<file path="src/rtl/clkdiv_ctrl_pkg.sv">
// clkdiv_ctrl_pkg: shared state encoding and default ratio width for the clock divider
package clkdiv_ctrl_pkg;
    localparam int RW_DEF = 4;
    typedef enum logic [1:0] {STOP, RUN, PEND} state_e;
endpackage

</file>
<file path="src/rtl/clkdiv_ctrl_core.sv">
// clkdiv_core: phase counter, duty-cycle flops and glitch-free output mux of the divider
module clkdiv_core
    import clkdiv_ctrl_pkg::*;
#(
    parameter int RW = RW_DEF
) (
    input  logic          clk,
    input  logic          rst,
    input  logic [RW-1:0] ratio_i,
    input  logic [RW-1:0] nxt_ratio_i,
    input  logic          run_i,
    output logic          clk_out_o,
    output logic          period_end_o,
    output logic          period_start_o
);
    localparam logic [RW-1:0] ONE = RW'(1);
    logic [RW-1:0] posc_q, posc_d;
    logic [RW:0]   half;
    logic          p_q, p_d, n_q, en_q, running;
    assign running        = ratio_i != '0;
    assign half           = ({1'b0, ratio_i} + 1'b1) >> 1;
    assign period_end_o   = running && (posc_q == ratio_i - 1'b1);
    assign period_start_o = running && (posc_q == '0);
    assign clk_out_o      = (ratio_i == ONE) ? (clk & en_q) : (ratio_i[0] ? (p_q & n_q) : p_q);
    // next phase count and high-phase flag; a fresh period always opens high
    always_comb begin
        posc_d = (!run_i || !running || period_end_o) ? '0 : posc_q + 1'b1;
        p_d    = run_i && (posc_d == '0 || {1'b0, posc_d} < half);
    end
    // posedge phase counter and high-phase register
    always_ff @(posedge clk) begin
        if (rst) begin
            posc_q <= '0;
            p_q    <= 1'b0;
        end else begin
            posc_q <= posc_d;
            p_q    <= p_d;
        end
    end
    // negedge half-cycle shadow of p (masked for N=1) and N=1 gate enable looked up one period ahead
    always_ff @(negedge clk) begin
        if (rst) begin
            n_q  <= 1'b0;
            en_q <= 1'b0;
        end else begin
            n_q  <= p_q && (ratio_i != ONE);
            en_q <= nxt_ratio_i == ONE;
        end
    end
endmodule

</file>
<file path="src/rtl/clkdiv_ctrl.sv">
// clkdiv_ctrl: ratio-change handshake and STOP/RUN/PEND sequencing around the divider core
module clkdiv_ctrl
    import clkdiv_ctrl_pkg::*;
#(
    parameter int RW = RW_DEF
) (
    input  logic          clk,
    input  logic          rst,
    input  logic          req_valid,
    input  logic [RW-1:0] req_ratio,
    output logic          req_ready,
    output logic          clk_out,
    output logic [RW-1:0] active_ratio,
    output logic          period_start
);
    state_e        state_q, state_d;
    logic [RW-1:0] active_q, active_d, pend_q, pend_d, nxt_ratio;
    logic          acc, period_end;
    assign active_ratio = active_q;
    assign nxt_ratio    = (state_q == PEND) ? pend_q : active_q;
    // next-state, ratio loading and handshake; new ratios only take effect at a period boundary
    always_comb begin
        state_d   = state_q;
        active_d  = active_q;
        pend_d    = pend_q;
        req_ready = state_q != PEND;
        acc       = req_valid && req_ready;
        if (state_q == STOP) begin
            if (acc && req_ratio != '0) begin
                state_d  = RUN;
                active_d = req_ratio;
            end
        end else if (state_q == RUN) begin
            if (acc) begin
                state_d = PEND;
                pend_d  = req_ratio;
            end
        end else if (period_end) begin
            active_d = pend_q;
            pend_d   = '0;
            state_d  = (pend_q != '0) ? RUN : STOP;
        end
    end
    // state and ratio registers
    always_ff @(posedge clk) begin
        if (rst) begin
            state_q  <= STOP;
            active_q <= '0;
            pend_q   <= '0;
        end else begin
            state_q  <= state_d;
            active_q <= active_d;
            pend_q   <= pend_d;
        end
    end
    clkdiv_core #(.RW(RW)) u_core (
        .clk           (clk),
        .rst           (rst),
        .ratio_i       (active_q),
        .nxt_ratio_i   (nxt_ratio),
        .run_i         (state_d != STOP),
        .clk_out_o     (clk_out),
        .period_end_o  (period_end),
        .period_start_o(period_start)
    );
endmodule

</file>
<file path="config.mk">
export PLATFORM = asap7
export DESIGN_NAME = clkdiv_ctrl
export DESIGN_NICKNAME = d
export VERILOG_FILES = /design/src/rtl/clkdiv_ctrl_pkg.sv /design/src/rtl/clkdiv_ctrl_core.sv /design/src/rtl/clkdiv_ctrl.sv
export SDC_FILE = /design/constraint.sdc
export NUM_CORES = 1
export LEC_CHECK = 0
export ABC_AREA = 1
export BUFFER_PORTS_ARGS = -buffer_cell BUFx2_ASAP7_75t_R
export CORE_AREA = 1.5 1.5 7.7 7.9
export CORNER = BC
export DETAILED_ROUTE_END_ITERATION = 12
export DIE_AREA = 0 0 9.2 9.4
export PLACE_DENSITY = 0.79
export REMOVE_ABC_BUFFERS = 1
export SLEW_MARGIN = 5
export SYNTH_ARGS = -nofsm -noshare
export SYNTH_HDL_FRONTEND = slang
export SYNTH_HIERARCHICAL = 1
export SYNTH_MINIMUM_KEEP_SIZE = 0
export SYNTH_SLANG_ARGS = --single-unit
</file>
<file path="constraint.sdc">
# times in ps, capacitances in fF
create_clock -name clk -period 410 [get_ports clk]
set_input_delay 61.5 -clock clk [delete_from_list [all_inputs] [get_ports clk]]
set_output_delay 61.5 -clock clk [all_outputs]
set_load 3 [all_outputs]
</file>
* Word level (Yosys, flattened, before mapping) *
Index checks and enable logic that the tools add are counted.

storage, ports and cells
  input bits = 7
  bits in registers = 17
  logic and storage cells = 63

operators by class
  $lt $le $gt $ge = 1
  bitwise logic cells = 3
  equal/unequal tests = 10
  reduce and logical (&&, ||, !) cells = 22
  add/subtract/negate cells = 3
  mux-type cells = 17

operator list
  cell                                                   count
  two-way mux 4 bit                                      9
  nonzero test 4 bit                                     3
  two-way mux 2 bit                                      5
  == test 4 x 1 -> 1 bit, second input constant          2
  zero test 4 bit                                        2
  logical AND 1 bit                                      6
  inequality test 2 bit, second input constant           3
  AND reduction 3 bit                                    2
  nonzero test 2 bit                                     3
  adder 4 x 1 -> 5 bit, second input constant            1
  adder 4 x 1 -> 4 bit, second input constant            1
  == test 4 bit                                          1
  < comparator 4 bit                                     1
  inequality test 4 x 1 -> 1 bit, second input constant  1
  subtractor 4 x 1 -> 4 bit, second input constant       1
  logical OR 1 bit                                       3
  two-way mux 1 bit                                      3
  AND 1 bit                                              2
  == test 2 x 1 -> 1 bit, second input constant          1
  == test 2 bit, second input constant                   1
  zero test 1 bit                                        2
  zero test 2 bit                                        1
  inequality test 2 x 1 -> 1 bit, second input constant  1
  inverter 1 bit                                         1

* Longest topological paths before layout *
Gate-level depths: netlist of run 1.

  depth in word-level cells = 14
  mapped depth = 20
  mapped depth without buffers = 19

* Cells and area by module *
The synthesis of run 1 kept the hierarchy.

modules (own cells, without submodules)
  module       times used  sequential area each (um^2)  cells an instance  area each (um^2)
  clkdiv_core  1           2.041                        99                 11.591
  clkdiv_ctrl  1           2.916                        82                 10.060

==> metrics, run 1 <==
Die W ~9 um; reported leakage power about 15 nW; WL final about 340 um; Syn Area/Cell roughly 0.12 um^2; Core Util, Final 62.5%; max-capacitance violation count 0; pre-CTS WS a little over 50 ps; CTS tree built; M4 wire len 25 um; vias in the first global route about 1400; Ports 14; number of remaining DRC errors 0; CP max FO 1; Arr. time, crit path ~340 ps; Antenna Nets Post-Route 0; Total Routing Usage GR under 10%; Min-Delay Path Class in2reg; wire length on M2 roughly 130 um; largest net degree at the start of global routing 10; GR Overflow Total 0; WL/cell about 1.4 um; Synth cell types 28; commonest non-fill, non-tap cell in the layout INVx1; final setup TNS 0 ps; worst skew pair latency roughly 45 ps; post-synthesis sequential area ratio between 20% and 30%; RSZ-0062 raised after global routing no; Cells after Synth approximately 180; share of layout cells above drive strength 1 a little under a third; Max Slew Vio Count 0; placed cells 236; Synth Register Bits 17; cts hold-fix bufs 0; status finished, final reports clean; final-stage net count ~210; Post-CTS Setup Bufs 0; Detailed Route Iter0 Violations 9; ANT cells 0; top area cells in the synthesized netlist DFFHQNx1, OAI21x1, AOI21x1; area of the core about 38 um^2; Post-DP HPWL roughly 300 um; Clock Skew roughly 2.2 ps; Worst-path clk slew approximately 23 ps; Starting Density about 57%; PostCTS Resize Cnt 0; routed vias 1450; most frequent cells in the layout INVx1, BUFx2, OAI21x1; max_slew headroom 73.8%; Max VDD drop about 0.0029 V; cell taking the most area after synthesis DFFHQNx1; yosys warns 33; drt pass-1 iters 3; final worst slack about 5.0 ps; row count 23; DIE AREA between 80 and 90 um^2; first-pass GRT wire length between 500 and 600 um; Layout area overhead 10.4%; cell area power density ~12000 nW/um^2; port buffer count 13; die height 9.40 um; routed vias/inst around 6; non-filler cells, final between 200 and 250; routability cong. 0.491; M3 routed WL 174 um; WP data required between 300 and 400 ps; Yosys top cell area share between 20% and 30%; startpoint types flop; Slew @ Worst Pin about 84 ps; crit end category output port; Syn Std Cell Area around 22 um^2; # setup viols final 0; final hold vios 0; crit path kind reg2out
path summary, 6_finish.rpt:
| path | from | end | slack [ps] | cells past startpoint |
|---|---|---|---|---|
| max | u_core/en_q | clk_out | 5 | 4 |
| min | req_ratio[3] | pend_q[3] | 33 | 3 |
| max reg2reg | state_q[0] | u_core/en_q | 51 | 5 |
| min reg2reg | active_ratio[0] | active_ratio[0] | 49 | 2 |
Yosys cell counts:
master    number
OA21x2         1
DFFLQNx1       2
NAND3x1        4
INVx5          1
BUFx4f         1
BUFx6f         3
NAND2x1       16
AND3x1         8
NOR2x2         9
AND5x1         1
AND4x2         1
AND2x2        10
BUFx2          1
INVx8          1
AOI21x1       16
NAND2x2        5
INVx2          3
XOR2x2         7
XOR2x1         1
NOR3x1         4
DFFHQNx1      15
AOI22x1        1
INVx1         23
XNOR2x2        1
NOR2x1        17
AO21x1        10
INVx3          1
OAI21x1       18
worst max-delay path, cell delays in order, from the launching register on:
cell	delay (ps)
DFFLQNx1	40
INVx1	7
AND3x1	17
AO21x1	11
BUFx2	16
metrics by stage:
step	area [um^2]	total power, mW	hold WS [ps]
6_report	23.9	0.284	32.8
5_1_grt	23.9	0.294	32.0
4_1_cts	23.9	0.285	32.6
3_5_place_dp	23.4	0.241	49.2
3_3_place_gp	23.4	0.237	48.7
2_1_floorplan	21.0	0.221	48.0
flip-flops by register name, summed over array words and instances, names as in the netlist:
signal	cells
u_core/posc_q	4
u_core/p_q	1
u_core/n_q	1
active_ratio	4
state_q	2
pend_q	4
u_core/en_q	1
layer usage:
layer	GRT usage (%)	part of all wire, %	vias to the layer above
M1	-	-	607
M2	10.1	38	781
M3	10.5	51	48
M4	2.50	7.4	14
M5	1.81	2.7	0
M6	0	0	0
M7	0	0	-
cell type report:
class	count	area, um^2
clock buffers	8	0.583
fillers	222	14.3
flip-flops and latches	17	4.96
multi-input cells	130	14.6
inverters	29	1.50
repair buffers	13	0.962
well taps	46	1.34
cell families after synthesis:
family	count (synthesis)	synth area share (%)
AND/OR/NAND/NOR	75	37.0
AO/OA/AOI/OAI	46	23.5
buffers and inverters	34	9.83
flip-flops	17	22.9
XOR/XNOR	9	6.73
power by group:
part           total (mW)  switching (mW)  internal (mW)
registers          0.0836         0.00885         0.0748
logic               0.151          0.0920         0.0589
clock network      0.0497          0.0257         0.0240
No activity file was read; power rests on OpenSTA's default activity.
==> run 2, diff against run 1 <==
--- a/config.mk
+++ b/config.mk
@@ -7,11 +7,10 @@
 export LEC_CHECK = 0
 export ABC_AREA = 1
 export BUFFER_PORTS_ARGS = -buffer_cell BUFx2_ASAP7_75t_R
-export CORE_AREA = 1.5 1.5 7.7 7.9
+export CORE_AREA = 1.5 1.5 9.5 9.7
 export CORNER = BC
 export DETAILED_ROUTE_END_ITERATION = 12
-export DIE_AREA = 0 0 9.2 9.4
-export PLACE_DENSITY = 0.79
+export DIE_AREA = 0 0 11 11.2
 export REMOVE_ABC_BUFFERS = 1
 export SLEW_MARGIN = 5
 export SYNTH_ARGS = -nofsm -noshare
==> run 2 against run 1 <==
  * Wire length grew 7.4%
  * Critical path depth unchanged
  * Register-to-register slack is essentially flat
  * Count of clock-buffer cells in the layout unchanged
  * Global-route usage fell by 1.1 points
  * Sequential cell count unchanged
  * Final cell count up 4.9%
  * Final area rose by 1.5%
  * Clock skew increased by 0.28 ps
  * Worst hold slack got worse by 0.69 ps
  * Largest cell class unchanged
==> metrics, run 2 (same netlist as run 1, synthesis figures left out) <==
Layout area overhead 12.1%; reg2reg path depth 5 (unchanged); Worst-path clk slew 23 ps (about the same); worst path cell trace INVx1 -> AND3x1 -> AO21x1 -> BUFx3; routed vias 1434 (-1.1%); Arr. time, crit path 343 ps (about the same); final-stage net count 205 (unchanged); RSZ-0062 raised after global routing no; commonest non-fill, non-tap cell in the layout INVx1; port buffer count 13 (unchanged); worst flop-to-flop path startpoint state_q[0]; max-capacitance violation count 0 (unchanged); GR Overflow Total 0 (unchanged); drt pass-1 iters 2 (-1); final hold vios 0 (unchanged); Die W 11 um (+20%); # setup viols final 0 (unchanged); reported leakage power 14.5 nW (+0.17%); number of fillers in the final layout 330 (+49%); row count 29 (+26%); CP max FO 1 (unchanged); non-filler cells, final 255 (+4.9%); Post-CTS Setup Bufs 0 (unchanged); WP data required 349 ps (about the same); crit end category output port; max_slew headroom 73.6% (-0.16 points); Seq pwr share 29.3% (about the same); Detailed Route Iter0 Violations 19 (+10); Min-Delay Path Class in2reg; crit path kind reg2out; Hold Path Sink pend_q[3]; placed cells 248 (+5.1%); Comb power frac 52.8% (-0.3 points); cts hold-fix bufs 0 (unchanged); Clock Skew 2.50 ps (+0.284 ps); routed vias/inst 5.62 (-5.8%); ANT cells 0 (unchanged); vias in the first global route 1445 (+3.5%); CTS tree built; M4 wire len 23 um (-8.0%); Ports 14 (unchanged); sw power 0.127 mW (+0.55%); Internal Power 0.158 mW (+0.24%); wire length on M2 160 um (+24%); worst skew pair latency 46 ps (about the same); status finished, final reports clean; worst hold path startpoint req_ratio[3]; number of remaining DRC errors 0 (unchanged); Multi-input gate area 14.6 um^2 (unchanged); CP max stage delay 40 ps (about the same); largest net degree at the start of global routing 10 (unchanged); critical path's top delay family flip-flops; M3 routed WL 167 um (-4.0%); Max Slew Vio Count 0 (unchanged); most frequent cells in the layout INVx1, BUFx2, OAI21x1; Total Routing Usage GR 3.99% (-1.1 points); first-pass GRT wire length 625 um (+8.7%); Reg-to-Reg End u_core/en_q; Antenna Nets Post-Route 0 (unchanged); Sw Share 44.6% (+0.077 points); Starting Density 34.8% (-22 points); cell area power density 11800 nW/um^2 (-1.1%); CP max stage cell DFFLQNx1; routability cong. 0.515 (+4.8%); WL final 363 um (+7.4%); clock network power share 17.9% (+0.4 points); Slew @ Worst Pin 84.3 ps (+0.526 ps); register area 4.96 um^2 (unchanged); startpoint types flop; WL/cell 1.42 um (+2.3%); share of layout cells above drive strength 1 31.0% (unchanged); WP buf/inv 2 (unchanged); die height 11.2 um (+19%); setup slack, reg-to-reg 50 ps (about the same); area of the core 62.2 um^2 (+63%); Max VDD drop 0.00161 V (-45%); final setup TNS 0 ps (unchanged); DIE AREA 123 um^2 (+42%); hold depth 3 (unchanged); Post-DP HPWL 299 um (+1.6%)
run 2: layout make-up:
| class | instances | area share, % |
|---|---|---|
| Timing Repair Buffer | 13 | 3.96 |
| Inverter | 29 | 6.19 |
| Clock buffer | 8 | 2.46 |
| Tap cell | 58 | 6.97 |
| Multi-Input combinational cell | 130 | 60.0 |
| Sequential cell | 17 | 20.4 |
run 2: timing repair:
action                                  CTS  global route
endpoints found under the setup margin    0             2
resized for setup                         0             1
endpoints found under the hold margin     0             0
run 2: metal layers:
layer / GRT usage, % / up-vias / share of wire [%]
M7: 0 / - / 0
M6: 0 / 0 / 0
M5: 1.53 / 0 / 2.8
M4: 2.16 / 18 / 6.3
M3: 7.18 / 43 / 46
M2: 8.69 / 766 / 44
M1: - / 607 / -
run 2: worst min-delay path: stages:
cell,delay (ps)
BUFx2,13
AOI21x1,8
NOR2x1,8
run 2: power groups by stage:
stage               Clock (mW)  Combinational, mW  Sequential (mW)
CTS                     0.0512              0.152           0.0837
detailed placement     0.00278              0.152           0.0863
global route            0.0543              0.158           0.0842
floorplan              0.00174              0.134           0.0853
finish                  0.0509              0.151           0.0837
global placement       0.00278              0.152           0.0861
run 2: through the flow:
| step | hold slack, ps | instance area (um^2) | power, mW | util, % | setup slack [ps] |
|---|---|---|---|---|---|
| floorplan | 48.0 | 21.0 | 0.221 | - | 52.2 |
| global placement | 48.7 | 23.8 | 0.240 | 38.2 | 49.3 |
| detailed placement | 48.7 | 23.8 | 0.241 | 38.2 | 49.5 |
| CTS | 31.5 | 24.3 | 0.287 | 39.0 | 2.94 |
| global route | 31.5 | 24.3 | 0.297 | 39.1 | 0.492 |
| finish | 32.1 | 24.3 | 0.285 | 39.1 | 5.72 |
run 2: worst max-delay path by stage:
stage                      startpoint          end  slack, ps  cells past startpoint
after global placement     state_q[0]  u_core/en_q         49                      5
final                     u_core/en_q      clk_out          6                      4
after CTS                 u_core/en_q      clk_out          3                      4
after floorplan            state_q[0]  u_core/en_q         52                      5
after detailed placement   state_q[0]  u_core/en_q         49                      5
after global routing      u_core/en_q      clk_out        0.5                      4
==> run 3, diff against run 2 <==
--- a/config.mk
+++ b/config.mk
@@ -9,6 +9,7 @@
 export BUFFER_PORTS_ARGS = -buffer_cell BUFx2_ASAP7_75t_R
 export CORE_AREA = 1.5 1.5 9.5 9.7
 export CORNER = BC
+export CTS_BUF_LIST = BUFx8_ASAP7_75t_R
 export DETAILED_ROUTE_END_ITERATION = 12
 export DIE_AREA = 0 0 11 11.2
 export REMOVE_ABC_BUFFERS = 1
==> constraint.sdc (replaced) <==
# times in ps, capacitances in fF
create_clock -name clk -period 460 [get_ports clk]
set_input_delay 69 -clock clk [delete_from_list [all_inputs] [get_ports clk]]
set_output_delay 69 -clock clk [all_outputs]
set_load 3 [all_outputs]
==> run 3 against run 2 <==
  * Final cell count is 0.39% lower
  * Die area unchanged
  * Combinational power shrank 12%
  * Final area grew 2.0%
  * Critical endpoint unchanged
==> metrics, run 3 (same netlist as run 1, synthesis figures left out) <==
crit end category output port; DIE AREA 123 um^2 (unchanged); status finished, final reports clean; commonest non-fill, non-tap cell in the layout INVx1; Total Routing Usage GR 3.76% (-0.22 points); # setup viols final 0 (unchanged); Internal Power 0.180 mW (+14%); largest net degree at the start of global routing 12 (+2); number of fillers in the final layout 342 (+3.6%); cts hold-fix bufs 0 (unchanged); final hold vios 0 (unchanged); Core Util, Final 39.8% (+0.77 points); CTS tree built; Seq pwr share 25.6% (-3.7 points); Layout area overhead 14.3%; Sw Share 38.8% (-5.8 points); Comb power frac 45.3% (-7.5 points); final-stage net count 204 (-0.49%); Final Hold Slack 38.5 ps (+6.40 ps); Max Slew Vio Count 0 (unchanged); RSZ-0062 raised after global routing no; Starting Density 34.8% (unchanged); area of the core 62.2 um^2 (unchanged); Slew @ Worst Pin 86.2 ps (+1.92 ps); cell area power density 11900 nW/um^2 (+0.94%); row count 29 (unchanged); startpoint types flop; reported leakage power 15.1 nW (+3.6%); vias in the first global route 1371 (-5.1%); CP max stage delay 37 ps (-3 ps); die height 11.2 um (unchanged); max_slew headroom 73.0% (-0.60 points); Post-CTS Setup Bufs 0 (unchanged); Arr. time, crit path 371 ps (+29 ps); GR Overflow Total 0 (unchanged); routability cong. 0.503 (-2.2%); Die W 11 um (unchanged); WL final 344 um (-5.2%); final setup TNS 0 ps (unchanged); worst path cell trace INVx1 -> AND3x1 -> AO21x1 -> BUFx2; share of layout cells above drive strength 1 30.1% (-0.86 points); Worst-path clk slew 11 ps (-12 ps); WP data required 391 ps (+43 ps); Antenna Nets Post-Route 0 (unchanged); worst skew pair latency 51 ps (+5 ps); routed vias 1421 (-0.91%); CP max stage cell DFFLQNx1; drt pass-1 iters 2 (unchanged); first-pass GRT wire length 584 um (-6.6%); clock network power share 29.2% (+11 points); WP buf/inv 2 (unchanged); most frequent cells in the layout INVx1, OAI21x1, NOR2x1; critical path's top delay family flip-flops; Clock Skew 2.61 ps (+0.112 ps); number of remaining DRC errors 0 (unchanged); Min-Delay Path Class in2reg; crit path kind reg2out; WL/cell 1.35 um (-4.9%); Ports 14 (unchanged); port buffer count 13 (unchanged); Detailed Route Iter0 Violations 28 (+9); placed cells 247 (-0.40%); PostCTS Resize Cnt 0 (unchanged); sw power 0.114 mW (-10%); Post-DP HPWL 283 um (-5.4%); non-filler cells, final 254 (-0.39%); routed vias/inst 5.59 (-0.52%); CP max FO 1 (unchanged); max-capacitance violation count 0 (unchanged); Max VDD drop 0.00233 V (+45%); ANT cells 0 (unchanged)
## run 3: cell count changes in the layout (fill, tap and decap cells not counted), sizes merged
cell / before / now
INV: 29 / 30
BUF: 21 / 19
## run 3: cell type report
type,instances,area [um^2],share of cell area (%)
Clock buffer,7,1.12,4.53
Sequential cell,17,4.96,20.0
Multi-Input combinational cell,130,14.6,58.8
Clock inverter,1,0.0437,0.177
Tap cell,58,1.69,6.83
Timing Repair Buffer,12,0.875,3.53
Inverter,29,1.50,6.07
## run 3: worst register-to-register path: stages (launching register included)
cell,delay [ps]
DFFHQNx1,59
NAND2x2,33
NOR2x1,12
AO21x1,17
INVx1,6
AND5x1,28
## run 3: worst paths after layout
check                           cells past startpoint               to  slack, ps       startpoint
worst min-delay path                                3        pend_q[3]         38     req_ratio[3]
worst max register to register                      5      u_core/en_q         78       state_q[0]
worst min register to register                      2  active_ratio[0]         49  active_ratio[0]
worst max-delay path                                4          clk_out         20      u_core/en_q
## run 3: power by group through the flow
stage,Sequential [mW],Clock (mW),Combinational (mW)
CTS,0.0752,0.0862,0.134
floorplan,0.0760,0.00155,0.119
finish,0.0751,0.0857,0.133
global route,0.0755,0.0888,0.140
global placement,0.0768,0.00247,0.134
detailed placement,0.0768,0.00247,0.134
## run 3: routing by layer
metal | wire length (um) | global-route usage [%] | vias to the layer above
M7 | 0 | 0 | -
M6 | 0 | 0 | 0
M5 | 8 | 1.56 | 0
M4 | 25 | 2.16 | 16
M3 | 162 | 6.90 | 50
M2 | 147 | 7.83 | 750
M1 | - | - | 605
## run 3: per-stage QoR
stage | cell area, um^2 | worst slack [ps] | total power, mW
after global routing | 24.8 | 14.5 | 0.304
final | 24.8 | 19.7 | 0.294
after floorplan | 21.0 | 77.2 | 0.197
after CTS | 24.8 | 18.8 | 0.296
after detailed placement | 23.7 | 76.1 | 0.213
after global placement | 23.7 | 76.0 | 0.213
